## src/rtl/word_bank_arbiter.sv

```systemverilog
// Round-robin arbiter sharing a small word bank between requesters, with a bulk-clear sequencer.
// Optional macro PRESET_EN adds an i_pst input and a PRESET sequence that fills the bank with PST.
//
// state     | meaning
// ST_IDLE   | arbitrating requesters, one access per edge
// ST_CLEAR  | walking every address, writing RST
// ST_PRESET | walking every address, writing PST (PRESET_EN only)
module word_bank_arbiter #(
  parameter int Width = 8,
  parameter int Depth = 4,
  parameter int AddrW = 2,
  parameter int Req   = 2,
  parameter logic [Width-1:0] RST = {Width{1'b0}},
  parameter logic [Width-1:0] PST = {Width{1'b1}}
) (
  input  logic                   i_clk,
  input  logic                   i_rst,
  input  logic [Req-1:0]         i_req,
  input  logic [Req-1:0]         i_we,
  input  logic [Req*AddrW-1:0]   i_addr,
  input  logic [Req*Width-1:0]   i_din,
  input  logic                   i_clr,
`ifdef PRESET_EN
  input  logic                   i_pst,
`endif
  output logic [Req-1:0]         o_gnt,
  output logic [Width-1:0]       o_dout,
  output logic                   o_busy
);

  localparam int PtrW = (Req > 1) ? $clog2(Req) : 1;

`ifdef PRESET_EN
  typedef enum logic [1:0] {ST_IDLE, ST_CLEAR, ST_PRESET} state_t;
`else
  typedef enum logic [1:0] {ST_IDLE, ST_CLEAR} state_t;
`endif

  state_t               r_state;
  state_t               w_state_nxt;
  logic [PtrW-1:0]      r_ptr;
  logic [AddrW-1:0]     r_cnt;
  logic [Width-1:0]     r_mem [Depth];
  logic [Req-1:0]       r_gnt;
  logic [Width-1:0]     r_dout;
  logic                 r_busy;

  logic                 w_found;
  logic [PtrW-1:0]      w_win;
  logic [PtrW-1:0]      w_ptr_nxt;
  logic [Req-1:0]       w_gnt_nxt;
  logic [AddrW-1:0]     w_addr;
  logic                 w_we;
  logic [Width-1:0]     w_din;
  logic                 w_in_range;
  logic [Width-1:0]     w_rdata;
  logic                 w_cnt_last;
  logic                 w_preset;
  logic [Width-1:0]     w_fill;

  function automatic logic [PtrW-1:0] wrap_idx(input logic [PtrW-1:0] base, input int off);
    int s;
    s = int'(base) + off;
    if (s >= Req) s = s - Req;
    return PtrW'(s);
  endfunction

  // First asserted request at or after the pointer, wrapping around
  always_comb begin
    w_found = 1'b0;
    w_win   = '0;
    for (int i = 0; i < Req; i++) begin
      if (!w_found && i_req[wrap_idx(r_ptr, i)]) begin
        w_found = 1'b1;
        w_win   = wrap_idx(r_ptr, i);
      end
    end
  end

  always_comb begin
    w_addr    = '0;
    w_we      = 1'b0;
    w_din     = '0;
    w_gnt_nxt = '0;
    for (int i = 0; i < Req; i++) begin
      if (w_win == PtrW'(i)) begin
        w_addr       = i_addr[i*AddrW +: AddrW];
        w_we         = i_we[i];
        w_din        = i_din[i*Width +: Width];
        w_gnt_nxt[i] = w_found;
      end
    end
  end

  assign w_ptr_nxt  = (w_win == PtrW'(Req-1)) ? '0 : w_win + PtrW'(1);
  assign w_in_range = ({1'b0, w_addr} < (AddrW+1)'(Depth));
  assign w_rdata    = w_in_range ? r_mem[w_addr] : RST;
  assign w_cnt_last = (r_cnt == AddrW'(Depth-1));

`ifdef PRESET_EN
  assign w_preset = (r_state == ST_PRESET);
`else
  assign w_preset = 1'b0;
`endif
  assign w_fill = w_preset ? PST : RST;

  always_comb begin
    w_state_nxt = r_state;
    case (r_state)
      ST_IDLE: begin
        if (i_clr) w_state_nxt = ST_CLEAR;
`ifdef PRESET_EN
        else if (i_pst) w_state_nxt = ST_PRESET;
`endif
      end
      default: begin
        if (w_cnt_last) w_state_nxt = ST_IDLE;
      end
    endcase
  end

  always_ff @(posedge i_clk) begin
    if (i_rst) begin
      for (int i = 0; i < Depth; i++) r_mem[i] <= RST;
      r_state <= ST_IDLE;
      r_ptr   <= '0;
      r_cnt   <= '0;
      r_gnt   <= '0;
      r_dout  <= '0;
      r_busy  <= 1'b0;
    end else begin
      r_state <= w_state_nxt;
      r_busy  <= (w_state_nxt != ST_IDLE);
      r_gnt   <= '0;
      if (r_state == ST_IDLE) begin
        r_cnt <= '0;
        // A sequence start takes priority over any pending request
        if (w_state_nxt == ST_IDLE && w_found) begin
          r_gnt <= w_gnt_nxt;
          r_ptr <= w_ptr_nxt;
          if (w_we) begin
            if (w_in_range) r_mem[w_addr] <= w_din;
          end else begin
            r_dout <= w_rdata;
          end
        end
      end else begin
        r_mem[r_cnt] <= w_fill;
        r_cnt        <= r_cnt + AddrW'(1);
      end
    end
  end

  assign o_gnt  = r_gnt;
  assign o_dout = r_dout;
  assign o_busy = r_busy;

endmodule

```

## config.mk

```make
export PLATFORM = asap7
export DESIGN_NAME = word_bank_arbiter
export DESIGN_NICKNAME = d
export VERILOG_FILES = /design/src/rtl/word_bank_arbiter.sv
export SDC_FILE = /design/constraint.sdc
export NUM_CORES = 1
export LEC_CHECK = 0
export ABC_AREA = 1
export BUFFER_PORTS_ARGS = -buffer_cell BUFx2_ASAP7_75t_R
export CAP_MARGIN = 15
export CELL_PAD_IN_SITES_DETAIL_PLACEMENT = 1
export CELL_PAD_IN_SITES_GLOBAL_PLACEMENT = 1
export CORE_ASPECT_RATIO = 1.25
export CORE_MARGIN = 1.2
export CORE_UTILIZATION = 42
export CORNER = BC
export CTS_CLUSTER_SIZE = 30
export DETAILED_ROUTE_END_ITERATION = 7
export PLACE_DENSITY = 0.82
export SYNTH_ARGS = -nofsm -noshare
export SYNTH_HDL_FRONTEND = slang
export SYNTH_SLANG_ARGS = --single-unit
```

## constraint.sdc

```tcl
# times in ps, capacitances in fF
create_clock -name i_clk -period 190 [get_ports i_clk]
set_input_delay 38 -clock i_clk [delete_from_list [all_inputs] [get_ports i_clk]]
set_output_delay 38 -clock i_clk [all_outputs]
set_load 2 [all_outputs]
```

* Word-level counts from Yosys, hierarchy flattened
Memories as Yosys holds them, arrays and structs flattened. A register that Yosys moved wholly into a read port is not among the register bits.
Cells that the tools add are included.
** Storage, ports and cells
- Register bits :: 8
- Latch bits :: 0
- Bits in writable memories :: 32
- Memory bits (read-only) :: 0
- Input port bits :: 27
- Output and inout bits :: 11
- Word-level logic and storage cells :: 67
- Memories kept :: 1
** Cells by class
- Add/subtract/negate cells :: 5
- Multiply operators :: 0
- Divide/modulo/power cells :: 0
- Magnitude comparators :: 4
- Eq/ne operators :: 1
- Shift operators :: 0
- Multiplexer cells :: 33
- Bitwise operators :: 4
- Reduce and logical (&&, ||, !) cells :: 13
** Memories
- r_mem :: depth 4, bits a word 8, rd ports 1, clocked after memory_dff 1, write ports 4, line 43 : logic [Width-1:0] r_mem [Depth];
** Operator list (number)
- 1-bit 2-to-1 mux :: 24
- 8-bit 2-to-1 mux :: 3
- 8-bit OR reduction :: 2
- 2-bit 2-to-1 mux :: 6
- 4-bit OR reduction :: 2
- 2-bit zero test :: 2
- 1-bit by 2-bit less-than comparator with 1-bit output, second input constant :: 2
- 1-bit inverter :: 4
- 3-bit AND reduction :: 1
- 1-bit by 1-bit adder with 2-bit output, second input constant :: 1
- 2-bit by 1-bit adder with 2-bit output, second input constant :: 1
- 2-bit == test, second input constant :: 1
- 1-bit by 2-bit greater-or-equal comparator with 1-bit output, second input constant :: 1
- 2-bit greater-or-equal comparator, second input constant :: 1
- 1-bit logical AND :: 2
- 2-bit AND reduction :: 1
- 2-bit nonzero test :: 1
- 2-bit OR reduction :: 1
- 1-bit subtractor, second input constant :: 2
- 1-bit adder, second input constant :: 1
- 1-bit zero test :: 1

* Depth between registers and ports, before layout
Gate-level depths: netlist of run 1.
- Depth in word-level cells :: 17
- Depth in mapped cells :: 11
- Mapped depth without buffers :: 9

* Worst setup path before layout of run 1
OpenSTA, ideal clock, no wires.
- Kind :: register -> register
- From :: register r_ptr
- To :: memory r_mem[1][0]
- Library setup time :: 13.8 ps
- Arrival :: 201.2 ps
- Required time :: 176.2 ps
- Slack :: -25.0 ps
- Stages on the path, launching flop included :: 11
- Path buffers :: 1
- Clock period less this slack :: 215.0 ps
- Cell sequence :: DFFHQNx1 NAND2x2 NAND2x2 INVx3 NAND2x2 NAND2x2 INVx8 OAI21x1 BUFx6f OAI21x1 OAI21x1
** RTL lines
- from (decl) :: line 41 : logic [PtrW-1:0] r_ptr;
- from (signal assigned) :: line 140 : r_ptr <= w_ptr_nxt;
- to (decl) :: line 43

==> reports/qor.yml, run 1 <==
fmax_mhz: 4950
drv_cap: 0
p_clk_frac: 0.245
ys_seq_area_frac: 0.342
dp.cells: 446
avgSynthCellArea_sq_um: 0.134
fin_cells: 459
num_vias: 2697
dr_wl_m4_um: 44
wl_per_cell_um: 1.71
antenna_left: 0
powerDensity_nw_per_um2: 17400
die_w_um: 11.2
num_rows: 40
wl_m2_um: 292
grt_pass1_vias: 2897
drc: 0
grt_pass1_wl_um: 1340
grt_max_degree: 17
hold_start: "i_rst"
firstDrtPassIters: 3
syn-num-nets: 332
setup_ws_ps: -12.2
status: "finished, violations left"
viasPerCell: 5.88
slowest_delay_ps: 48
core_sq_um: 94.5
finalNetCount: 405
hold_viol_final: 0
yosysWarnings: 1
cts-root-buf: "BUFx4"
drive_above_1_share: 0.290
cp-startpoint: "r_ptr"
cp-end-kind: "register"
clock-skew-final_ps: 2.47
fp.dieH_um: 13.4
fin_crit_sh: 1.06
worstPathRequired_ps: 224
numCtsBuffers: 5
startpoint_type: "register"
layout_min_cycle_time_ps: 202
reg2reg_depth: 10
n_antenna_cell: 0
r2r_start: "r_ptr"
die-area_sq_um: 151
drtIter0Drc: 28
wl_m3_um: 430
slowest_stage: "DFFHQNx1"
dp_hpwl_um: 664
gp_congestion: 0.533
cts_max_level: 2
place_ws_ps: -24.8
fin_util: 0.531
worst_pin_slew_ps: 49.3
syn_area_sq_um: 41.0
crit_fanout: 8
r2r_setup_slack_ps: -12
grt_use_total: 0.0692
peakVddDrop_uv: 5300
cts_buffer_depth: 2
cp_common_cell: "NAND2x2"
port_buffers: 37
p_comb_frac: 0.290
cts_tree: "built"
cp.arrival_ps: 237
hold_end: "r_cnt[0]"
leakagePower_nw: 30.3
initial_core_util: 0.434
finalWirelength_um: 783
final_cell_mix: "OAI21x1 (48), DFFHQNx1 (48), AOI21x1 (42), INVx1 (37), BUFx2 (37)"
seqPwrFrac: 0.464
cts_sinks: 48
internal_power_mw: 0.578
crit_chain: "NAND2x2 -> NAND2x2 -> INVx3 -> NAND2x2 -> NAND2x2 -> AOI21x1 -> BUFx3 -> OAI21x1 -> BUFx6f -> OAI21x1"
io_pins: 38
path_clk_slew_ps: 22
insertion_delay_ps: 44
area_delta_synth_final_pct: 22.5
setup_viol: 32
violations: "setup timing"
slew-limit-headroom: 0.846
reg2reg_to: "r_mem[2][7]"
path_class: "reg2reg"
grt_setup_unrepaired: "yes"
ys_ff_latch: 48
synth_cells: 305
switching_share: 0.338
netlist-cell-type-count: 21
maxSlewViolCount: 0
overflow: 0
min-delay-path-class: "in2reg"
p_sw_mw: 0.295
whs_path_depth: 3
-- Yosys cell counts --
library cell / instances / area share
DFFHQNx1: 48 / 0.34
OAI21x1: 48 / 0.14
AOI21x1: 42 / 0.12
INVx1: 37 / 0.039
NAND3x1: 33 / 0.13
NAND2x1: 21 / 0.045
NOR2x1: 16 / 0.034
AO21x1: 13 / 0.028
AND3x1: 11 / 0.023
BUFx6f: 11 / 0.039
NAND2x2: 7 / 0.025
BUFx2: 6 / 0.011
AND2x2: 3 / 0.0064
OR2x2: 2 / 0.0043
AND4x1: 1 / 0.0025
BUFx5: 1 / 0.0028
INVx2: 1 / 0.0014
INVx3: 1 / 0.0018
INVx4: 1 / 0.0021
INVx8: 1 / 0.0036
NOR3x1: 1 / 0.0039
-- final cells by class --
class	count	area, sq um
Clock buffer	5	0.510
Clock inverter	3	0.277
Fill cell	671	44.3
Inverter	41	1.98
Multi-Input combinational cell	198	23.0
Sequential cell	48	14.0
Tap cell	80	2.33
Timing Repair Buffer	84	8.09
-- worst max-delay path by stage --
stage	to	slack [ps]
2_1_floorplan	r_mem[2][0]	-24
4_1_cts	r_mem[2][1]	-10
5_1_grt	r_mem[2][7]	-22
6_report	r_mem[2][7]	-12
3_3_place_gp	r_mem[1][1]	-21
3_5_place_dp	r_mem[1][1]	-25
-- metal layers --
layer / up-vias / GRT usage / part of all wire
M7: - / 0 / 0
M6: 0 / 0 / 0
M5: 0 / 0.0172 / 0.019
M4: 18 / 0.0207 / 0.056
M3: 74 / 0.156 / 0.55
M2: 1454 / 0.139 / 0.37
M1: 1151 / - / -
-- power groups by stage --
stage / Combinational, mW / Sequential, mW / Clock (mW)
final: 0.254 / 0.406 / 0.214
after global routing: 0.266 / 0.407 / 0.230
after CTS: 0.249 / 0.406 / 0.218
after detailed placement: 0.241 / 0.422 / 0
after global placement: 0.238 / 0.421 / 0
after floorplan: 0.176 / 0.421 / 0
-- per-stage QoR --
step	setup TNS, ps	hold slack, ps	area (sq um)	total power, mW
after floorplan	-912	34.1	41.0	0.597
after global placement	-610	34.8	48.3	0.659
after detailed placement	-739	35.1	48.3	0.663
after CTS	-245	18.2	49.8	0.872
after global routing	-611	19.0	50.2	0.902
final	-328	19.1	50.2	0.874
-- sequential cells by signal, indices dropped and copies added (netlist names) --
signal / count
o_busy: 1
o_dout: 8
o_gnt: 2
r_cnt: 2
r_mem: 32
r_ptr: 1
r_state: 2
-- worst max-delay path, delay by kind of cell (launching register included) --
family / cells / cell delay, ps
DFF: 1 / 48
buffers and inverters: 3 / 45
and+or+nand+nor: 4 / 53
AOI/OAI and AO/OA: 3 / 41
-- cell families after synthesis --
logic type / Yosys count / synth area share
and+or+nand+nor: 95 / 0.274
buffers and inverters: 59 / 0.101
DFF: 48 / 0.342
AOI/OAI and AO/OA: 103 / 0.284
-- repair_timing --
| item | 4_1_cts | 5_1_grt |
|---|---|---|
| hold buffers | 0 | 0 |
| resized for setup | 3 | 5 |
| setup buffers | 5 | 1 |
| endpoints found under the setup margin | 32 | 40 |
| pin swaps | 4 | 5 |
No activity file was read; power rests on OpenSTA's default activity.
==> inputs of run 2 (changes only) <==
--- a/config.mk
+++ b/config.mk
@@ -5,14 +5,14 @@
 export SDC_FILE = /design/constraint.sdc
 export NUM_CORES = 1
 export LEC_CHECK = 0
-export ABC_AREA = 1
+export ABC_AREA = 0
 export BUFFER_PORTS_ARGS = -buffer_cell BUFx2_ASAP7_75t_R
 export CAP_MARGIN = 15
 export CELL_PAD_IN_SITES_DETAIL_PLACEMENT = 1
 export CELL_PAD_IN_SITES_GLOBAL_PLACEMENT = 1
 export CORE_ASPECT_RATIO = 1.25
 export CORE_MARGIN = 1.2
-export CORE_UTILIZATION = 42
+export CORE_UTILIZATION = 41
 export CORNER = BC
 export CTS_CLUSTER_SIZE = 30
 export DETAILED_ROUTE_END_ITERATION = 7
==> run 2 against run 1 <==
  * The run still ends with setup timing unresolved
  * Clock power rose by 26%
  * Cell count fell by 2.2%
  * Critical endpoint is now r_mem[3][6]
  * Total power rose by 12%
  * Final area fell by 4.8%
  * Die area fell by 4.0%
  * Largest power group unchanged
  * Sequential cell count did not move
  * Count of clock-buffer cells in the layout rose by 2
  * Global-route usage rose by 0.93 points
  * Fmax rose by 0.40%
  * Via count rose by 10%
==> reports/qor.yml, run 2 <==
wl_m3_um: 515  # +20%
antenna_left: 0  # unchanged
die_w_um: 11.0  # -2.0%
min-delay-path-class: "in2reg"
fin_crit_sh: 1.06  # -0.00421
synth_cells: 295  # -3.3%
mostFrequentLayoutCell: "DFFHQNx1"
cts_sinks: 48  # unchanged
cts-root-buf: "BUFx2"
worst_pin_slew_ps: 95.8  # +46.5 ps
port_buffers: 37  # unchanged
cts_tree: "built"
dp_hpwl_um: 682  # +2.8%
maxSlewViolCount: 0  # unchanged
drtIter0Drc: 52  # +86%
synth_top_flop_cell: "DFFHQNx1"
finalWirelength_um: 930  # +19%
avgSynthCellArea_sq_um: 0.129  # -4.1%
yosysWarnings: 1  # unchanged
finalNetCount: 398  # -1.7%
fp.dieH_um: 13.2  # -2.1%
worstPathRequired_ps: 221  # -3 ps
finalSetupTns_ps: -347  # -19.3 ps
powerDensity_nw_per_um2: 20400  # +17%
netlist-cell-type-count: 25  # +19%
path_class: "reg2reg"
seqPwrFrac: 0.463  # about the same
leakagePower_nw: 31.6  # +4.2%
firstDrtPassIters: 2  # -1
regMostFlops: "r_mem"
setup_viol: 40  # +25%
switching_share: 0.282  # -0.0559
violations: "setup timing"
num_rows: 39  # -2.5%
holdBufCountCts: 0  # unchanged
peakVddDrop_uv: 5590  # +5.4%
overflow: 0  # unchanged
io_pins: 38  # unchanged
yosys.area.top_type: "DFFHQNx1"
ys_seq_area_frac: 0.368  # +0.0266
clock-skew-final_ps: 4.46  # +1.98 ps
grt_max_degree: 35  # +18
gp_congestion: 0.567  # +6.4%
p_total_mw: 0.977  # +12%
hold_viol_final: 0  # unchanged
crit_fanout: 8  # unchanged
startpoint_type: "register"
internal_power_mw: 0.701  # +21%
drc: 0  # unchanged
synth.cells.most_frequent: "DFFHQNx1 (48), AO21x1 (37), NAND2x1 (33)"
initial_core_util: 0.423  # -0.0106
viasPerCell: 6.61  # +13%
ys_ff_latch: 48  # unchanged
p_comb_frac: 0.263  # -0.027
cts_buffer_depth: 2  # unchanged
syn_area_sq_um: 38.0  # -7.2%
setup_ws_ps: -11.4  # +0.799 ps
synth_most_common_cell: "DFFHQNx1"
num_vias: 2970  # +10%
core_sq_um: 89.8  # -4.9%
cts_max_level: 2  # unchanged
path_clk_slew_ps: 32  # +11 ps
numCtsBuffers: 5  # unchanged
largest_reg_flops: 32  # unchanged
syn-num-nets: 322  # -3.0%
synth-async-reset-ratio: 0  # unchanged
final_cell_mix: "DFFHQNx1 (47), BUFx2 (43), AO21x1 (35), BUFx3 (34), NAND2x1 (30)"
grt_use_total: 0.0786  # +0.00933
synth_area_leaders: "DFFHQNx1 (37%), AO21x1 (8.5%), NAND2x1 (7.6%)"
grt_setup_unrepaired: "yes"
p_clk_frac: 0.275  # +0.030
wl_per_cell_um: 2.07  # +21%
insertion_delay_ps: 42  # -2 ps
cp-end-kind: "register"
grt_pass1_wl_um: 1460  # +8.5%
drv_cap: 0  # unchanged
n_antenna_cell: 0  # unchanged
synth_top_area_share: 0.368  # +0.0266
drive_above_1_share: 0.420  # +0.130
grt_pass1_vias: 2944  # +1.6%
wl_m2_um: 327  # +12%
die-area_sq_um: 145  # -4.0%
area_delta_synth_final_pct: 25.8
p_sw_mw: 0.276  # -6.7%
cp.arrival_ps: 233  # -4 ps
dr_wl_m4_um: 50  # +14%
fmax_mhz: 4970  # +0.40%
status: "finished, violations left"
layout_min_cycle_time_ps: 201  # -0.799 ps
slew-limit-headroom: 0.701  # -0.145
==> run 2: worst paths after layout <==
path	from	end	slack, ps	depth (start not counted)
worst max-delay path	r_ptr	r_mem[3][6]	-11	7
worst min-delay path	i_rst	r_cnt[1]	25	3
worst max register to register	r_ptr	r_mem[3][6]	-11	7
worst min register to register	r_mem[3][7]	r_mem[3][7]	36	1
==> run 2: per-layer routing <==
metal | part of all wire | track usage
M2 | 0.35 | 0.149
M3 | 0.55 | 0.182
M5 | 0.039 | 0.0270
M4 | 0.054 | 0.0188
M7 | 0 | 0
M6 | 0 | 0
==> run 2: metrics by stage <==
stage / hold WS, ps / setup slack (ps) / cells / utilization / cell area [sq um]
3_5_place_dp: 34.9 / -25.1 / 437 / 0.509 / 45.7
5_1_grt: 23.9 / -17.9 / 449 / 0.532 / 47.8
6_report: 25.2 / -11.4 / 449 / 0.532 / 47.8
4_1_cts: 23.9 / -9.18 / 447 / 0.529 / 47.5
3_3_place_gp: 34.7 / -22.4 / 437 / 0.509 / 45.7
2_1_floorplan: 34.0 / -15.5 / 295 / - / 38.0
==> run 2: what timing repair did <==
action | in CTS | in global routing
setup buffers | 1 | 1
pin swaps | 26 | 13
resized for setup | 12 | 2
setup endpoints to repair | 40 | 40
gates cloned | 2 | 1
==> run 2: cell type report <==
type	count	area (sq um)
fill	637	42.0
multi-input combinational	213	22.1
sequential	48	14.0
timing repair buffer	84	7.49
tap	78	2.27
clock buffer	7	1.04
inverter	19	0.919
==> run 2: worst max-delay path, stage by stage, from the launching register on <==
cell and delay [ps]:
DFFHQNx2 57, AND2x4 22, OA21x2 18, OA21x2 22, BUFx6f 15, AO32x1 23
BUFx6f 17, OAI22x1 12
==> run 2: kinds of logic (layout without fill, tap and decap cells) <==
family / Yosys count / in the layout / synth area share
AND/OR/NAND/NOR: 107 / 108 / 0.257
AO/OA/AOI/OAI: 103 / 104 / 0.303
flip-flops: 48 / 48 / 0.368
buffers and inverters: 36 / 110 / 0.0679
XOR/XNOR: 1 / 1 / 0.00422
==> run 2: power groups by stage <==
stage / Sequential (mW) / Clock, mW / Combinational, mW
final: 0.452 / 0.269 / 0.257
after global routing: 0.454 / 0.280 / 0.267
after CTS: 0.452 / 0.271 / 0.253
after detailed placement: 0.466 / 0 / 0.245
after global placement: 0.465 / 0 / 0.242
after floorplan: 0.463 / 0 / 0.184
